`src/rtl/pipeline_hazard_ctrl_if.sv`:
```
// Hazard-control bundle between the RV32I datapath (master) and the hazard unit (slave).
// Carries stage register ids, memory handshake, bank enables/flushes, forward selects and counters.
interface pipeline_hazard_ctrl_if #(
    parameter int CNT_W = 32
);
    logic [4:0]       rs1D, rs2D, rs1E, rs2E, rdE, rdM, rdW;
    logic             ResultSrcE0, PCSrcE, RegWriteM, RegWriteW, MemAccessM, dmem_ready;
    logic             weF, weD, weE, weM, weW;
    logic             flushD, flushE, flushW;
    logic [1:0]       ForwardAE, ForwardBE;
    logic             fault;
    logic [CNT_W-1:0] stall_cycles, flush_events;

    modport master (
        output rs1D, rs2D, rs1E, rs2E, rdE, rdM, rdW,
        output ResultSrcE0, PCSrcE, RegWriteM, RegWriteW, MemAccessM, dmem_ready,
        input  weF, weD, weE, weM, weW, flushD, flushE, flushW,
        input  ForwardAE, ForwardBE, fault, stall_cycles, flush_events
    );

    modport slave (
        input  rs1D, rs2D, rs1E, rs2E, rdE, rdM, rdW,
        input  ResultSrcE0, PCSrcE, RegWriteM, RegWriteW, MemAccessM, dmem_ready,
        output weF, weD, weE, weM, weW, flushD, flushE, flushW,
        output ForwardAE, ForwardBE, fault, stall_cycles, flush_events
    );
endinterface

```
`src/rtl/pipeline_hazard_ctrl.sv`:
```
// Hazard unit: bank enables/flushes, EX forwarding, load-use and memory-wait stalls; PIPE_PERF_CNT_EN adds perf counters.
// Latency: all controls combinational from inputs and current state; state/counters update on clk.
// Backpressure: dmem_ready low freezes F..M banks, times out into a sticky fault after MEM_TIMEOUT waits.
module pipeline_hazard_ctrl #(
    parameter int MEM_TIMEOUT = 16,
    parameter int CNT_W       = 32
) (
    input  logic                    clk,
    input  logic                    reset_n,
    pipeline_hazard_ctrl_if.slave   hz
);
    localparam int WAIT_W = $clog2(MEM_TIMEOUT + 1);
    localparam logic [WAIT_W-1:0] TIMEOUT_V = WAIT_W'(MEM_TIMEOUT);

    typedef enum logic [1:0] {
        RUN      = 2'd0,
        MEM_WAIT = 2'd1,
        FAULT    = 2'd2
    } state_t;

    state_t            state_q, state_d;
    logic [WAIT_W-1:0] wait_cnt_q, wait_cnt_d;
    logic              lw_stall, mem_stall;

    assign lw_stall  = hz.ResultSrcE0 && (hz.rdE != 5'd0) &&
                       ((hz.rdE == hz.rs1D) || (hz.rdE == hz.rs2D));
    assign mem_stall = ((state_q == RUN) && hz.MemAccessM && !hz.dmem_ready) ||
                       ((state_q == MEM_WAIT) && !hz.dmem_ready);

    // M result is younger than W, so it wins when both match.
    function automatic logic [1:0] fwd_sel(input logic [4:0] rs,
                                           input logic rw_m, input logic [4:0] rd_m,
                                           input logic rw_w, input logic [4:0] rd_w);
        logic [1:0] sel;
        sel = 2'b00;
        if (rw_m && (rd_m != 5'd0) && (rd_m == rs))
            sel = 2'b10;
        else if (rw_w && (rd_w != 5'd0) && (rd_w == rs))
            sel = 2'b01;
        return sel;
    endfunction

    always_ff @(posedge clk or negedge reset_n) begin
        if (!reset_n) begin
            state_q    <= RUN;
            wait_cnt_q <= '0;
        end else begin
            state_q    <= state_d;
            wait_cnt_q <= wait_cnt_d;
        end
    end

    always_comb begin
        state_d      = state_q;
        wait_cnt_d   = wait_cnt_q;
        hz.weF       = 1'b1;
        hz.weD       = 1'b1;
        hz.weE       = 1'b1;
        hz.weM       = 1'b1;
        hz.weW       = 1'b1;
        hz.flushD    = 1'b0;
        hz.flushE    = 1'b0;
        hz.flushW    = 1'b0;
        hz.fault     = 1'b0;
        hz.ForwardAE = fwd_sel(hz.rs1E, hz.RegWriteM, hz.rdM, hz.RegWriteW, hz.rdW);
        hz.ForwardBE = fwd_sel(hz.rs2E, hz.RegWriteM, hz.rdM, hz.RegWriteW, hz.rdW);

        case (state_q)
            RUN: begin
                if (mem_stall) begin
                    state_d    = MEM_WAIT;
                    wait_cnt_d = WAIT_W'(1);
                end
            end
            MEM_WAIT: begin
                if (hz.dmem_ready) begin
                    state_d    = RUN;
                    wait_cnt_d = '0;
                end else if (wait_cnt_q == TIMEOUT_V) begin
                    state_d = FAULT;
                end else begin
                    wait_cnt_d = wait_cnt_q + WAIT_W'(1);
                end
            end
            FAULT: ;
            default: state_d = RUN;
        endcase

        if (state_q == FAULT) begin
            {hz.weF, hz.weD, hz.weE, hz.weM, hz.weW} = 5'b00000;
            {hz.flushD, hz.flushE, hz.flushW}       = 3'b111;
            hz.fault                                = 1'b1;
        end else if (mem_stall) begin
            // WB still drains, but as a bubble so the stalled M instruction retires once.
            {hz.weF, hz.weD, hz.weE, hz.weM} = 4'b0000;
            hz.flushW                        = 1'b1;
        end else if (lw_stall) begin
            hz.weF    = 1'b0;
            hz.weD    = 1'b0;
            hz.flushE = 1'b1;
        end else if (hz.PCSrcE) begin
            hz.flushD = 1'b1;
            hz.flushE = 1'b1;
        end

        if (!reset_n) begin
            {hz.weF, hz.weD, hz.weE, hz.weM, hz.weW} = 5'b00000;
            {hz.flushD, hz.flushE, hz.flushW}       = 3'b111;
            hz.ForwardAE                            = 2'b00;
            hz.ForwardBE                            = 2'b00;
            hz.fault                                = 1'b0;
        end
    end

`ifdef PIPE_PERF_CNT_EN
    logic [CNT_W-1:0] stall_q, flush_q;

    always_ff @(posedge clk or negedge reset_n) begin
        if (!reset_n) begin
            stall_q <= '0;
            flush_q <= '0;
        end else if (state_q != FAULT) begin
            if (mem_stall || lw_stall)
                stall_q <= stall_q + CNT_W'(1);
            else if (hz.PCSrcE)
                flush_q <= flush_q + CNT_W'(1);
        end
    end

    assign hz.stall_cycles = stall_q;
    assign hz.flush_events = flush_q;
`else
    assign hz.stall_cycles = '0;
    assign hz.flush_events = '0;
`endif
endmodule
```
`src/flat_wrapper.sv`:
```
// flat-port wrapper written by rule: the top's interface ports become plain ports
module pipeline_hazard_ctrl_flat 
#(
    parameter int MEM_TIMEOUT = 16,
    parameter int CNT_W       = 32
)
  (clk, reset_n, hz_rs1D, hz_rs2D, hz_rs1E, hz_rs2E, hz_rdE, hz_rdM, hz_rdW, hz_ResultSrcE0, hz_PCSrcE, hz_RegWriteM, hz_RegWriteW, hz_MemAccessM, hz_dmem_ready, hz_weF, hz_weD, hz_weE, hz_weM, hz_weW, hz_flushD, hz_flushE, hz_flushW, hz_ForwardAE, hz_ForwardBE, hz_fault, hz_stall_cycles, hz_flush_events);
  pipeline_hazard_ctrl_if #(.CNT_W(CNT_W)) hz_i ();
  input  logic clk;
  input  logic reset_n;
  input wire logic [$bits(hz_i.rs1D)-1:0] hz_rs1D;
  input wire logic [$bits(hz_i.rs2D)-1:0] hz_rs2D;
  input wire logic [$bits(hz_i.rs1E)-1:0] hz_rs1E;
  input wire logic [$bits(hz_i.rs2E)-1:0] hz_rs2E;
  input wire logic [$bits(hz_i.rdE)-1:0] hz_rdE;
  input wire logic [$bits(hz_i.rdM)-1:0] hz_rdM;
  input wire logic [$bits(hz_i.rdW)-1:0] hz_rdW;
  input wire logic [$bits(hz_i.ResultSrcE0)-1:0] hz_ResultSrcE0;
  input wire logic [$bits(hz_i.PCSrcE)-1:0] hz_PCSrcE;
  input wire logic [$bits(hz_i.RegWriteM)-1:0] hz_RegWriteM;
  input wire logic [$bits(hz_i.RegWriteW)-1:0] hz_RegWriteW;
  input wire logic [$bits(hz_i.MemAccessM)-1:0] hz_MemAccessM;
  input wire logic [$bits(hz_i.dmem_ready)-1:0] hz_dmem_ready;
  output wire logic [$bits(hz_i.weF)-1:0] hz_weF;
  output wire logic [$bits(hz_i.weD)-1:0] hz_weD;
  output wire logic [$bits(hz_i.weE)-1:0] hz_weE;
  output wire logic [$bits(hz_i.weM)-1:0] hz_weM;
  output wire logic [$bits(hz_i.weW)-1:0] hz_weW;
  output wire logic [$bits(hz_i.flushD)-1:0] hz_flushD;
  output wire logic [$bits(hz_i.flushE)-1:0] hz_flushE;
  output wire logic [$bits(hz_i.flushW)-1:0] hz_flushW;
  output wire logic [$bits(hz_i.ForwardAE)-1:0] hz_ForwardAE;
  output wire logic [$bits(hz_i.ForwardBE)-1:0] hz_ForwardBE;
  output wire logic [$bits(hz_i.fault)-1:0] hz_fault;
  output wire logic [$bits(hz_i.stall_cycles)-1:0] hz_stall_cycles;
  output wire logic [$bits(hz_i.flush_events)-1:0] hz_flush_events;
  assign hz_i.rs1D = hz_rs1D;
  assign hz_i.rs2D = hz_rs2D;
  assign hz_i.rs1E = hz_rs1E;
  assign hz_i.rs2E = hz_rs2E;
  assign hz_i.rdE = hz_rdE;
  assign hz_i.rdM = hz_rdM;
  assign hz_i.rdW = hz_rdW;
  assign hz_i.ResultSrcE0 = hz_ResultSrcE0;
  assign hz_i.PCSrcE = hz_PCSrcE;
  assign hz_i.RegWriteM = hz_RegWriteM;
  assign hz_i.RegWriteW = hz_RegWriteW;
  assign hz_i.MemAccessM = hz_MemAccessM;
  assign hz_i.dmem_ready = hz_dmem_ready;
  assign hz_weF = hz_i.weF;
  assign hz_weD = hz_i.weD;
  assign hz_weE = hz_i.weE;
  assign hz_weM = hz_i.weM;
  assign hz_weW = hz_i.weW;
  assign hz_flushD = hz_i.flushD;
  assign hz_flushE = hz_i.flushE;
  assign hz_flushW = hz_i.flushW;
  assign hz_ForwardAE = hz_i.ForwardAE;
  assign hz_ForwardBE = hz_i.ForwardBE;
  assign hz_fault = hz_i.fault;
  assign hz_stall_cycles = hz_i.stall_cycles;
  assign hz_flush_events = hz_i.flush_events;
  pipeline_hazard_ctrl #(.MEM_TIMEOUT(MEM_TIMEOUT), .CNT_W(CNT_W)) u_core (.clk(clk), .reset_n(reset_n), .hz(hz_i));
endmodule
```
`config.mk`:
```
export PLATFORM = ihp-sg13g2
export DESIGN_NAME = pipeline_hazard_ctrl_flat
export DESIGN_NICKNAME = d
export VERILOG_FILES = /design/src/rtl/pipeline_hazard_ctrl_if.sv /design/src/rtl/pipeline_hazard_ctrl.sv /design/src/flat_wrapper.sv
export SDC_FILE = /design/constraint.sdc
export NUM_CORES = 1
export LEC_CHECK = 0
export ABC_AREA = 1
export BUFFER_PORTS_ARGS = -buffer_cell sg13g2_buf_4
export CORE_UTILIZATION = 36
export CTS_CLUSTER_SIZE = 4
export DETAILED_ROUTE_END_ITERATION = 10
export GPL_TIMING_DRIVEN = 0
export PLACE_DENSITY = 0.87
export SETUP_SLACK_MARGIN = 0.5
export SYNTH_ARGS = -nofsm -noshare
export SYNTH_HDL_FRONTEND = slang
export SYNTH_SLANG_ARGS = --single-unit
```
`constraint.sdc`:
```
create_clock -name clk -period 0.8 [get_ports clk]
set_input_delay 0 -clock clk [delete_from_list [all_inputs] [get_ports clk]]
set_output_delay 0 -clock clk [all_outputs]
set_load 0.005 [all_outputs]
```
Word-level counts from Yosys, hierarchy flattened
Index checks and enable logic that the tools add are counted.

Bits in registers: 7. Input bits: 43. Logic and storage cells: 74. Output and inout port bits: 77.

Add/subtract/negate cells: 1. Equal/unequal tests: 12. Reduce and logical (&&, ||, !) cells: 21. Bitwise logic cells: 1. Mux-type cells: 37.

Operators by type and width (number): $eq 5x5->1 (6); $mux 1 (25); $mux 5 (3); $reduce_bool 5->1 (3); $mux 2 (7); $logic_and 1x1->1 (11); $pmux 5 s2 (1); $ne 3x3->1 const B (2); $pmux 2 s3 (1); $reduce_and 3->1 (2); $add 5x1->5 const B (1); $eq 5x5->1 const B (1); $eq 2x1->1 const B (1); $eq 2x2->1 const B (1); $logic_not 2->1 (1); $logic_or 1x1->1 (2); $ne 2x1->1 const B (1); $reduce_bool 2->1 (1); $logic_not 1->1 (1); $not 1->1 (1).

Logic depth before layout (Yosys ltp)
Gate-level depths: netlist (run 1).

Depth in word-level cells: 7. Depth in mapped cells: 8. Depth with buffers taken out: 8.

Worst setup path before layout (run 1)
OpenSTA, ideal clock, no wires.

Path type: reg-to-reg. From: register u_core.wait_cnt_q[1]. To: register u_core.wait_cnt_q[4]. Cell stages (with the launch flop): 6. Data required time: 673 ps. Setup slack: 42 ps. Period minus slack after synthesis: 758 ps. Buffers on the path: 0. Setup time: 127 ps. Data arrival time: 631 ps. Path through: dfrbpq_1 -> nand3_1 -> nor2_2 -> xnor2_1 -> nand2_1 -> o21ai_1.

Word-level cells in the longest chain between the ends: 4. Elaborated cells on any way between the ends: 7. Those cells by class: 1 x add/sub; 2 x eq/ne; 3 x mux; 1 x reduce/logical.

Ends and longest elaborated chain: from (decl) (line pipeline_hazard_ctrl.sv:22) `logic [WAIT_W-1:0] wait_cnt_q, wait_cnt_d;`; from (signal assigned) (line pipeline_hazard_ctrl.sv:49) `wait_cnt_q <= wait_cnt_d;`; $add 5x1->5 (line pipeline_hazard_ctrl.sv:82) `wait_cnt_d = wait_cnt_q + WAIT_W'(1);`; $mux 5 (line pipeline_hazard_ctrl.sv:79) `end else if (wait_cnt_q == TIMEOUT_V) begin`; $mux 5 (line pipeline_hazard_ctrl.sv:76) `if (hz.dmem_ready) begin`; $pmux 5 s2 (line pipeline_hazard_ctrl.sv:68) `case (state_q)`.

Several ways; a longest one is shown, not always the timed one. The select of a mux whose other input is x is not followed. A chain may end at the register's enable or synchronous reset.

Worst setup path after layout (run 1)
From: register u_core.state_q[1]. To: register u_core.wait_cnt_q[0].

Word-level cells in the longest chain between the ends: 6. Elaborated cells on any way between the ends: 11. Those cells by class: 3 x eq/ne; 1 x mux; 7 x reduce/logical.

Ends and longest elaborated chain: from (decl) (line pipeline_hazard_ctrl.sv:21) `state_t state_q, state_d;`; from (signal assigned) (line pipeline_hazard_ctrl.sv:48) `state_q <= state_d;`; $logic_not 2->1 (line pipeline_hazard_ctrl.sv:27, pipeline_hazard_ctrl.sv:68); $logic_and 1x1->1 (2 in a row) (line pipeline_hazard_ctrl.sv:27) `assign mem_stall = ((state_q == RUN) && hz.MemAccessM && !hz.dmem_ready) ||`; $logic_or 1x1->1 (line pipeline_hazard_ctrl.sv:27); $ne 2x1->1 (no line); $reduce_and 3->1 (no line).

Several ways; a longest one is shown, not always the timed one.

==> flow_metrics.py, run 1 <==
metrics = {
    "run_status": {
        "status": "complete, but fails checks",
        "violations": "setup timing",
    },
    "pwr": {
        "combPwrFrac_pct": 45.6,
        "power_frac_clock_pct": 16.3,
        "p_int_uw": 1040,
        "switchingPower_uw": 413,
        "cellLeakagePower_uw": 0.121,
        "swShare_pct": 28.4,
        "power_frac_seq_pct": 38.1,
        "vdd_drop_max_mv": 7.30,
        "power_density_nw_per_um2": 368,
    },
    "detailed_routing": {
        "viasPerCell": 4.10,
        "wl_metal2_mm": 4.14,
        "drtPass1Iterations": 4,
        "drc": 0,
        "wl_per_cell_um": 20.8,
        "wl_metal4_um": 351,
        "dr_wl_metal3_mm": 2.64,
        "drtIter0Drc": 64,
        "vias": 1407,
        "wirelength_mm": 7.14,
        "antenna_left": 0,
    },
    "sta": {
        "hold_violations": 0,
        "grt_setup_unrepaired": "true",
        "setup_ws_ns": -0.181,
        "fmax_mhz": 1020,
        "finalSetupViolCount": 14,
        "tightest_slew_ns": 0.161,
        "finalMaxSlewViolations": 0,
        "skew_ns": 0.000173,
        "relSlewSlack_pct": 93.6,
        "hold_ws_ns": 0.00124,
        "timing.final.crit_share_pct": 123,
        "min_period_ns": 0.981,
        "finalSetupTns_ns": -1.79,
        "drv_fanout": 0,
    },
    "logic_synthesis": {
        "netlist_instances": 192,
        "ys.flop_type": "dfrbpq_1",
        "syn_area_per_cell_um2": 10.4,
        "yosys_register_bits": 7,
        "synth_area_um2": 2000,
        "ys_types": 23,
        "ys_seq_area_share_pct": 17.1,
        "synth_warnings": 1,
    },
    "floorplan": {
        "die_w_um": 110,
        "n_tap_cell": 0,
        "core_um2": 5310,
        "core.rowCount": 19,
        "die_h_um": 110,
        "start_util_pct": 37.8,
        "io-pin-count": 120,
        "dieArea_um2": 12000,
    },
    "setup_path": {
        "start_kind": "flop",
        "crit_path_end_kind": "flop",
        "critPathKind": "flop to flop",
        "crit_fanout": 4,
        "required_ns": 0.84,
        "cp.arrival_ns": 1.02,
    },
    "global_route": {
        "grt_usage_pct": 7.72,
        "grt_antenna_before_repair": 0,
        "grt_max_degree": 6,
        "grt_overflow_total": 0,
        "grt_pass1_wl_mm": 10.1,
        "grt_pass1_vias": 1402,
    },
    "placement": {
        "postPlaceCellArea_um2": 3310,
        "hpwl_mm": 5.58,
        "port_buffers": 55,
        "gp_congestion": 0.550,
    },
    "finish": {
        "num_antenna_cells": 0,
        "fill_cells": 254,
        "finish.instance_area_um2": 3960,
        "multi_input_area_um2": 1180,
        "layout_common_cells": "buf_1, tielo, buf_4",
        "fin_util_pct": 74.5,
        "drive_above_1_share_pct": 29.2,
        "layout_commonest_cell": "buf_1",
        "regArea_um2": 350,
        "layout.nets": 387,
        "areaGrowthSynthToFinish_pct": 97.4,
    },
    "clock_network": {
        "insertion_delay_ns": 0.16,
        "h-tree-depth": 1,
        "path_clk_slew_ns": 0.04,
        "cts_buffers": 3,
        "cts_tree": "built",
        "clock_path_buffers": 2,
        "cts_sinks": 7,
        "cts-root-buf": "buf_4",
    },
    "min_path": {
        "hold_class": "primary input to async pin",
    },
    "run": {
        "timing.max_cap.violations": 0,
    },
}
[worst max-delay path: stages, from the launching register on]
cell and delay (ns):
dfrbpq_2 0.19, inv_4 0.04, nand3_1 0.12, buf_1 0.11, buf_1 0.07, buf_2 0.08
nand2_2 0.03, nand2_2 0.08, buf_1 0.09, a21oi_1 0.06
[repair_timing]
action                                  CTS  global route
setup buffers                            18            10
endpoints found under the hold margin     1             3
gates resized for setup                  41             8
pin swaps                                11             6
endpoints found under the setup margin   20            20
[cell families after synthesis]
kind of cell / synth area share [%]
xor gates and xnor gates: 21.7
AOI/OAI and AO/OA: 6.33
DFF: 17.1
other: 0.362
buffers and inverters: 28.9
and+or+nand+nor: 25.6
[synth_stat cells, types with 5 or more instances]
cell | number | area [um2]
buf_1 | 66 | 479
nand2_1 | 21 | 152
xnor2_1 | 15 | 218
xor2_1 | 15 | 218
inv_1 | 11 | 59.9
nor2_1 | 9 | 65.3
nand3_1 | 8 | 72.6
a21oi_1 | 7 | 63.5
dfrbpq_1 | 7 | 343
o21ai_1 | 7 | 63.5
nor3_1 | 5 | 45.4
[stage by stage]
stage / setup WS (ns) / instances / power [uW]
6_report: -0.181 / 343 / 1460
5_1_grt: -0.232 / 343 / 1530
4_1_cts: -0.0779 / 333 / 1390
3_5_place_dp: -0.115 / 311 / 1050
3_3_place_gp: -0.0338 / 310 / 1040
2_1_floorplan: 0.0577 / 255 / 829
[metal layers]
layer	global-route usage (%)	up-vias	part of all wire, %
Metal5	0	-	0
Metal2	21.8	577	58
Metal4	0.923	0	4.9
Metal1	-	781	-
Metal3	9.89	49	37
[power groups by stage]
stage / clock network (uW) / registers [uW] / logic [uW]
CTS: 236 / 555 / 602
detailed placement: 0 / 559 / 495
finish: 237 / 555 / 665
global placement: 0 / 558 / 481
floorplan: 0 / 555 / 274
global route: 253 / 558 / 724
[cell type report]
cell class                      count  area share, %
Tie cell                           64           11.7
Timing Repair Buffer               84           33.7
Inverter                           15           2.61
Clock inverter                      1          0.138
Sequential cell                     7           8.85
Clock buffer                        3           1.10
Multi-Input combinational cell    103           29.8
Buffer                             66           12.2
[worst paths after layout]
path / from / end / slack, ns / cells past startpoint
max reg2reg: u_core.state_q[1]$_DFFE_PN0P_ / u_core.wait_cnt_q[0]$_DFFE_PN0P_ / -0.18 / 9
min reg2reg: u_core.wait_cnt_q[4]$_DFFE_PN0P_ / u_core.wait_cnt_q[4]$_DFFE_PN0P_ / 0.29 / 2
min in group clk: hz_dmem_ready / u_core.wait_cnt_q[0]$_DFFE_PN0P_ / 0.13 / 4
min: reset_n / u_core.wait_cnt_q[0]$_DFFE_PN0P_ / 0.001 / 1
max in group asynchronous: reset_n / u_core.state_q[0]$_DFFE_PN0P_ / 0.56 / 3
max: u_core.state_q[1]$_DFFE_PN0P_ / u_core.wait_cnt_q[0]$_DFFE_PN0P_ / -0.18 / 9
[flip-flops by register name, indices dropped and copies added, names as in the netlist]
signal / flops
u_core.state_q: 2
u_core.wait_cnt_q: 5
(Power assumes the default switching activity.)
==> inputs of run 2 (changes only) <==
- CORE_UTILIZATION: 36 -> 43
- PLACE_DENSITY: 0.87 -> 0.95
- clock period: 0.8 -> 1.25 ns (I/O delays scaled with it)
==> run 2 against run 1 <==
The flow now finishes without violations. Critical path depth decreased by 2. Count of clock-buffer cells in the layout unchanged. Cell area decreased by 11%. Power decreased by 43%. Cell count decreased by 2.9%. Sequential share of layout area increased by 1.1 points. Routed wire length decreased by 5.9%. Sequential cell count unchanged. Global-route usage increased by 0.52 points.
==> flow_metrics.py, run 2 (synthesized netlist as in run 1, its figures left out) <==
metrics = {
    "global_route": {
        "grt_max_degree": 9,
        "grt_antenna_before_repair": 0,
        "grt_pass1_wl_mm": 9.78,
        "grt_overflow_total": 0,
        "grt_pass1_vias": 1374,
        "grt_usage_pct": 8.24,
    },
    "sta": {
        "min_period_ns": 0.934,
        "relSlewSlack_pct": 91.0,
        "finalSetupViolCount": 0,
        "finalSetupTns_ns": 0,
        "timing.final.crit_share_pct": 74.7,
        "hold_violations": 0,
        "drv_fanout": 0,
        "grt_setup_unrepaired": "true",
        "finalMaxSlewViolations": 0,
        "hold_ws_ns": 0.0384,
        "tightest_slew_ns": 0.225,
        "fmax_mhz": 1070,
        "skew_ns": 0.000725,
    },
    "placement": {
        "dp_cells": 311,
        "gp_congestion": 0.562,
        "hpwl_mm": 5.55,
        "port_buffers": 55,
    },
    "setup_path": {
        "worstRegToRegCells": 8,
        "regToRegEndpoint": "u_core.wait_cnt_q[0]$_DFFE_PN0P_",
        "crit_path_end_kind": "output pin",
        "start_kind": "flop",
        "path_buf_inv": 3,
        "critPathSlowestCell": "dfrbpq_2",
        "path_cells": "inv_4 -> nand3_1 -> nor2b_2 -> nand2_2 -> a21oi_2 -> buf_2 -> buf_8",
        "crit_family": "simple AND/OR/NAND/NOR gates",
        "required_ns": 1.25,
        "critPathKind": "flop to output pin",
        "reg2reg_slack_ns": 0.33,
        "reg2reg_from": "u_core.state_q[1]$_DFFE_PN0P_",
        "critPathMaxStageDelay_ns": 0.21,
        "crit_fanout": 3,
        "cp.arrival_ns": 0.93,
    },
    "clock_network": {
        "insertion_delay_ns": 0.15,
        "hold_buffers": 0,
        "cts_sinks": 7,
        "clock_path_buffers": 2,
        "cts_buffers": 3,
        "h-tree-depth": 1,
        "path_clk_slew_ns": 0.04,
        "cts_tree": "built",
        "cts-root-buf": "buf_2",
    },
    "finish": {
        "max_flop_register": "u_core.wait_cnt_q",
        "layout_commonest_cell": "buf_1",
        "multi_input_area_um2": 1100,
        "layout.nets": 377,
        "fin_util_pct": 80.8,
        "fill_cells": 187,
        "layout_common_cells": "buf_1, tielo, buf_4",
        "fin_cells": 333,
        "num_antenna_cells": 0,
        "regArea_um2": 350,
        "areaGrowthSynthToFinish_pct": 75.3,
        "largest_reg_flops": 5,
        "drive_above_1_share_pct": 25.8,
        "reg_top3": "u_core.wait_cnt_q (5), u_core.state_q (2)",
    },
    "floorplan": {
        "start_util_pct": 46.1,
        "n_tap_cell": 0,
        "io-pin-count": 120,
        "core_um2": 4350,
        "die_w_um": 103,
        "core.rowCount": 17,
        "dieArea_um2": 10700,
        "die_h_um": 103,
    },
    "detailed_routing": {
        "viasPerCell": 4.23,
        "vias": 1408,
        "drtIter0Drc": 63,
        "antenna_left": 0,
        "wl_per_cell_um": 20.2,
        "wirelength_mm": 6.72,
        "drtPass1Iterations": 4,
        "drc": 0,
    },
    "pwr": {
        "cellLeakagePower_uw": 0.0820,
        "vdd_drop_max_mv": 2.66,
        "power_density_nw_per_um2": 235,
    },
    "run": {
        "timing.max_cap.violations": 0,
    },
    "run_status": {
        "status": "completed",
    },
    "min_path": {
        "hold_class": "primary input to async pin",
    },
}
[run 2: changes by cell type in the layout (fill, tap and decap cells not counted), moves of 5 or more]
cell	previous run	this run
buf_4	39	53
buf_8	16	3
buf_1	87	78
buf_16	5	0
[run 2: how the worst max path moves through the flow]
| stage | from | to | slack, ns | cells past startpoint |
|---|---|---|---|---|
| 2_1_floorplan | u_core.wait_cnt_q[2]$_DFFE_PN0P_ | u_core.wait_cnt_q[4]$_DFFE_PN0P_ | 0.51 | 5 |
| 3_3_place_gp | u_core.state_q[1]$_DFFE_PN0P_ | hz_weF | 0.39 | 8 |
| 3_5_place_dp | reset_n | hz_weF | 0.29 | 8 |
| 4_1_cts | u_core.state_q[1]$_DFFE_PN0P_ | hz_weF | 0.40 | 7 |
| 5_1_grt | u_core.state_q[1]$_DFFE_PN0P_ | hz_weD | 0.21 | 7 |
| 6_report | u_core.state_q[1]$_DFFE_PN0P_ | hz_weD | 0.32 | 7 |
[run 2: worst register-to-register path, stage delays in order (launching register included)]
cell      delay (ns)
dfrbpq_2        0.20
inv_4           0.03
nand3_1         0.10
buf_1           0.10
buf_2           0.08
nand2_1         0.04
nand2_2         0.08
buf_1           0.08
a21oi_1         0.07
[run 2: metrics by stage]
stage | worst slack [ns] | total power (uW) | cell area, um2
floorplan | 0.508 | 526 | 2470
global placement | 0.390 | 659 | 3270
detailed placement | 0.289 | 668 | 3280
CTS | 0.396 | 792 | 3470
global route | 0.206 | 880 | 3510
finish | 0.316 | 825 | 3510
[run 2: what timing repair did]
action                                  4_1_cts  5_1_grt
endpoints found under the setup margin       13       15
resized for setup                            10        6
pin swaps                                     5        1
setup buffers                                15        3
[run 2: cell type report]
cell class	count	area share, %
Inverter	15	2.89
Buffer	66	13.7
Tie cell	64	13.2
Sequential cell	7	9.96
Multi-Input combinational cell	103	31.4
Timing Repair Buffer	74	27.9
Clock inverter	1	0.155
Clock buffer	3	0.774
[run 2: metal layers]
metal   vias to the layer above  wire length [um]  global-route usage, %
Metal3                       61              2700                   11.5
Metal1                      762                 -                      -
Metal4                        0               327                  0.505
Metal5                        -                 0                      0
Metal2                      585              3700                   22.5
[run 2: power by group]
part,internal (uW),switching [uW]
logic,199,173
registers,337,17.2
clock network,49.7,48.9
==> inputs of run 3 (changes only) <==
- CORE_UTILIZATION: 43 -> 40
- PLACE_DENSITY: 0.95 -> 0.91
- clock period: 1.25 -> 0.91 ns (I/O delays scaled with it)
==> run 3 against run 2 <==
The run now ends with hold timing, setup timing unresolved. Via count rose by 9.5%. Clock power rose by 120%. Sequential power rose by 39%. Largest cell class unchanged. Power rose by 66%. Critical endpoint is now hz_flushD. Highest routed layer is now Metal5.
==> flow_metrics.py, run 3 (synthesized netlist as in run 1, its figures left out) <==
metrics = {
    "finish": {
        "areaGrowthSynthToFinish_pct": 97.9,
        "fin_cells": 341,
        "reg_top3": "u_core.wait_cnt_q (5), u_core.state_q (2)",
        "num_antenna_cells": 0,
        "drive_above_1_share_pct": 28.4,
        "finish.instance_area_um2": 3970,
        "max_flop_register": "u_core.wait_cnt_q",
        "layout_common_cells": "buf_1, tielo, buf_4",
        "largest_reg_flops": 5,
        "layout_commonest_cell": "buf_1",
        "layout.nets": 385,
    },
    "sta": {
        "relSlewSlack_pct": 92.1,
        "finalMaxSlewViolations": 0,
        "setup_ws_ns": -0.0895,
        "min_period_ns": 0.999,
        "hold_ws_ns": -0.00377,
        "skew_ns": 0.000460,
        "grt_setup_unrepaired": "true",
        "hold_violations": 2,
        "drv_fanout": 0,
        "timing.final.crit_share_pct": 110,
        "finalSetupViolCount": 7,
        "fmax_mhz": 1000,
        "tightest_slew_ns": 0.198,
    },
    "global_route": {
        "grt_pass1_wl_mm": 9.85,
        "grt_use_metal3_pct": 10.7,
        "grt_max_degree": 6,
        "grt_usage_pct": 8.22,
        "use_metal4_pct": 1.01,
        "globalRoutemetal2Util_pct": 22.9,
        "grt_antenna_before_repair": 0,
        "grt_pass1_vias": 1352,
        "grt_overflow_total": 0,
        "grt_busiest_layer": "Metal2",
    },
    "detailed_routing": {
        "wl_metal2_mm": 4.62,
        "drtPass1Iterations": 4,
        "wl_metal4_um": 431,
        "drc": 0,
        "antenna_left": 0,
        "wl_per_cell_um": 23.7,
        "drtIter0Drc": 94,
        "dr_wl_metal3_mm": 3.03,
        "viasPerCell": 4.52,
        "wirelength_mm": 8.09,
        "vias": 1542,
    },
    "floorplan": {
        "core_um2": 4770,
        "n_tap_cell": 0,
        "start_util_pct": 42.0,
        "dieArea_um2": 11200,
        "core.rowCount": 18,
        "die_w_um": 106,
        "die_h_um": 106,
        "io-pin-count": 120,
    },
    "run_status": {
        "status": "complete, but fails checks",
        "violations": "hold timing, setup timing",
    },
    "clock_network": {
        "cts-root-buf": "buf_4",
        "hold_buffers": 1,
        "h-tree-depth": 1,
        "insertion_delay_ns": 0.17,
        "path_clk_slew_ns": 0.04,
        "cts_sinks": 7,
        "clock_path_buffers": 2,
        "cts_tree": "built",
        "cts_buffers": 3,
    },
    "setup_path": {
        "crit_fanout": 3,
        "path_common_cell": "nand2_1",
        "worstRegToRegCells": 8,
        "regToRegEndpoint": "u_core.wait_cnt_q[0]$_DFFE_PN0P_",
        "required_ns": 0.91,
        "start_kind": "flop",
        "critPathLaunch": "u_core.state_q[1]$_DFFE_PN0P_",
        "path_cells": "inv_4 -> nand3_1 -> nor2b_2 -> nand2_1 -> inv_1 -> nand2_1 -> nand2_1 -> buf_4",
        "critPathMaxStageDelay_ns": 0.20,
        "cp.arrival_ns": 1.00,
        "reg2reg_from": "u_core.state_q[1]$_DFFE_PN0P_",
        "critPathKind": "flop to output pin",
        "critPathSlowestCell": "dfrbpq_2",
        "reg2reg_slack_ns": -0.03,
        "crit_path_end_kind": "output pin",
    },
    "run": {
        "timing.max_cap.violations": 0,
    },
    "placement": {
        "gp_congestion": 0.576,
        "postPlaceCellArea_um2": 3300,
        "dp_cells": 311,
        "port_buffers": 55,
        "pre_cts_slack_ns": -0.0387,
        "hpwl_mm": 5.44,
    },
    "pwr": {
        "cellLeakagePower_uw": 0.0936,
        "vdd_drop_max_mv": 5.75,
        "power_density_nw_per_um2": 345,
    },
    "min_path": {
        "hold_class": "primary input to async pin",
    },
}
run 3: per-layer routing:
layer   up-vias  share of wire [%]
Metal2      687                 57
Metal5        -               0.12
Metal1      778                  -
Metal4        6                5.3
Metal3       71                 37
run 3: timing repair:
item,in CTS,in global routing
gates resized for setup,21,29
setup buffers,19,6
pin swaps,10,6
setup endpoints to repair,20,20
endpoints found under the hold margin,1,2
run 3: how the worst max path moves through the flow:
stage / to / slack [ns]
final: hz_flushD / -0.09
after global routing: hz_flushD / -0.14
after CTS: hz_weF / 0.03
after detailed placement: hz_weF / -0.04
after global placement: u_core.wait_cnt_q[4]$_DFFE_PN0P_ / 0.08
after floorplan: u_core.wait_cnt_q[4]$_DFFE_PN0P_ / 0.17
run 3: final cells by class:
| type | instances | area [um2] |
|---|---|---|
| Buffer | 66 | 497 |
| Clock buffer | 3 | 43.5 |
| Clock inverter | 1 | 5.44 |
| Fill cell | 180 | 800 |
| Inverter | 15 | 107 |
| Multi-Input combinational cell | 103 | 1150 |
| Sequential cell | 7 | 352 |
| Tie cell | 64 | 464 |
| Timing Repair Buffer | 82 | 1340 |
run 3: worst max-delay path: cells and delay by family, from the launching register on:
family	cells	cell delay, ns
buf+inv	3	0.19
simple gates	5	0.45
flops	1	0.20
run 3: per-stage QoR:
step                hold slack [ns]  power (uW)  util [%]  TNS [ns]
finish                     -0.00377        1370      83.2    -0.455
global route               -0.00747        1440      83.2     -1.03
detailed placement            0.189         924      69.3   -0.0387
CTS                        -0.00136        1220      76.9         0
global placement              0.223         911      69.1         0
floorplan                    0.0629         727         -         0
run 3: power by group:
part	internal, uW	switching, uW	total (uW)
clock network	124	90.6	215
registers	465	27.7	493
logic	373	287	660
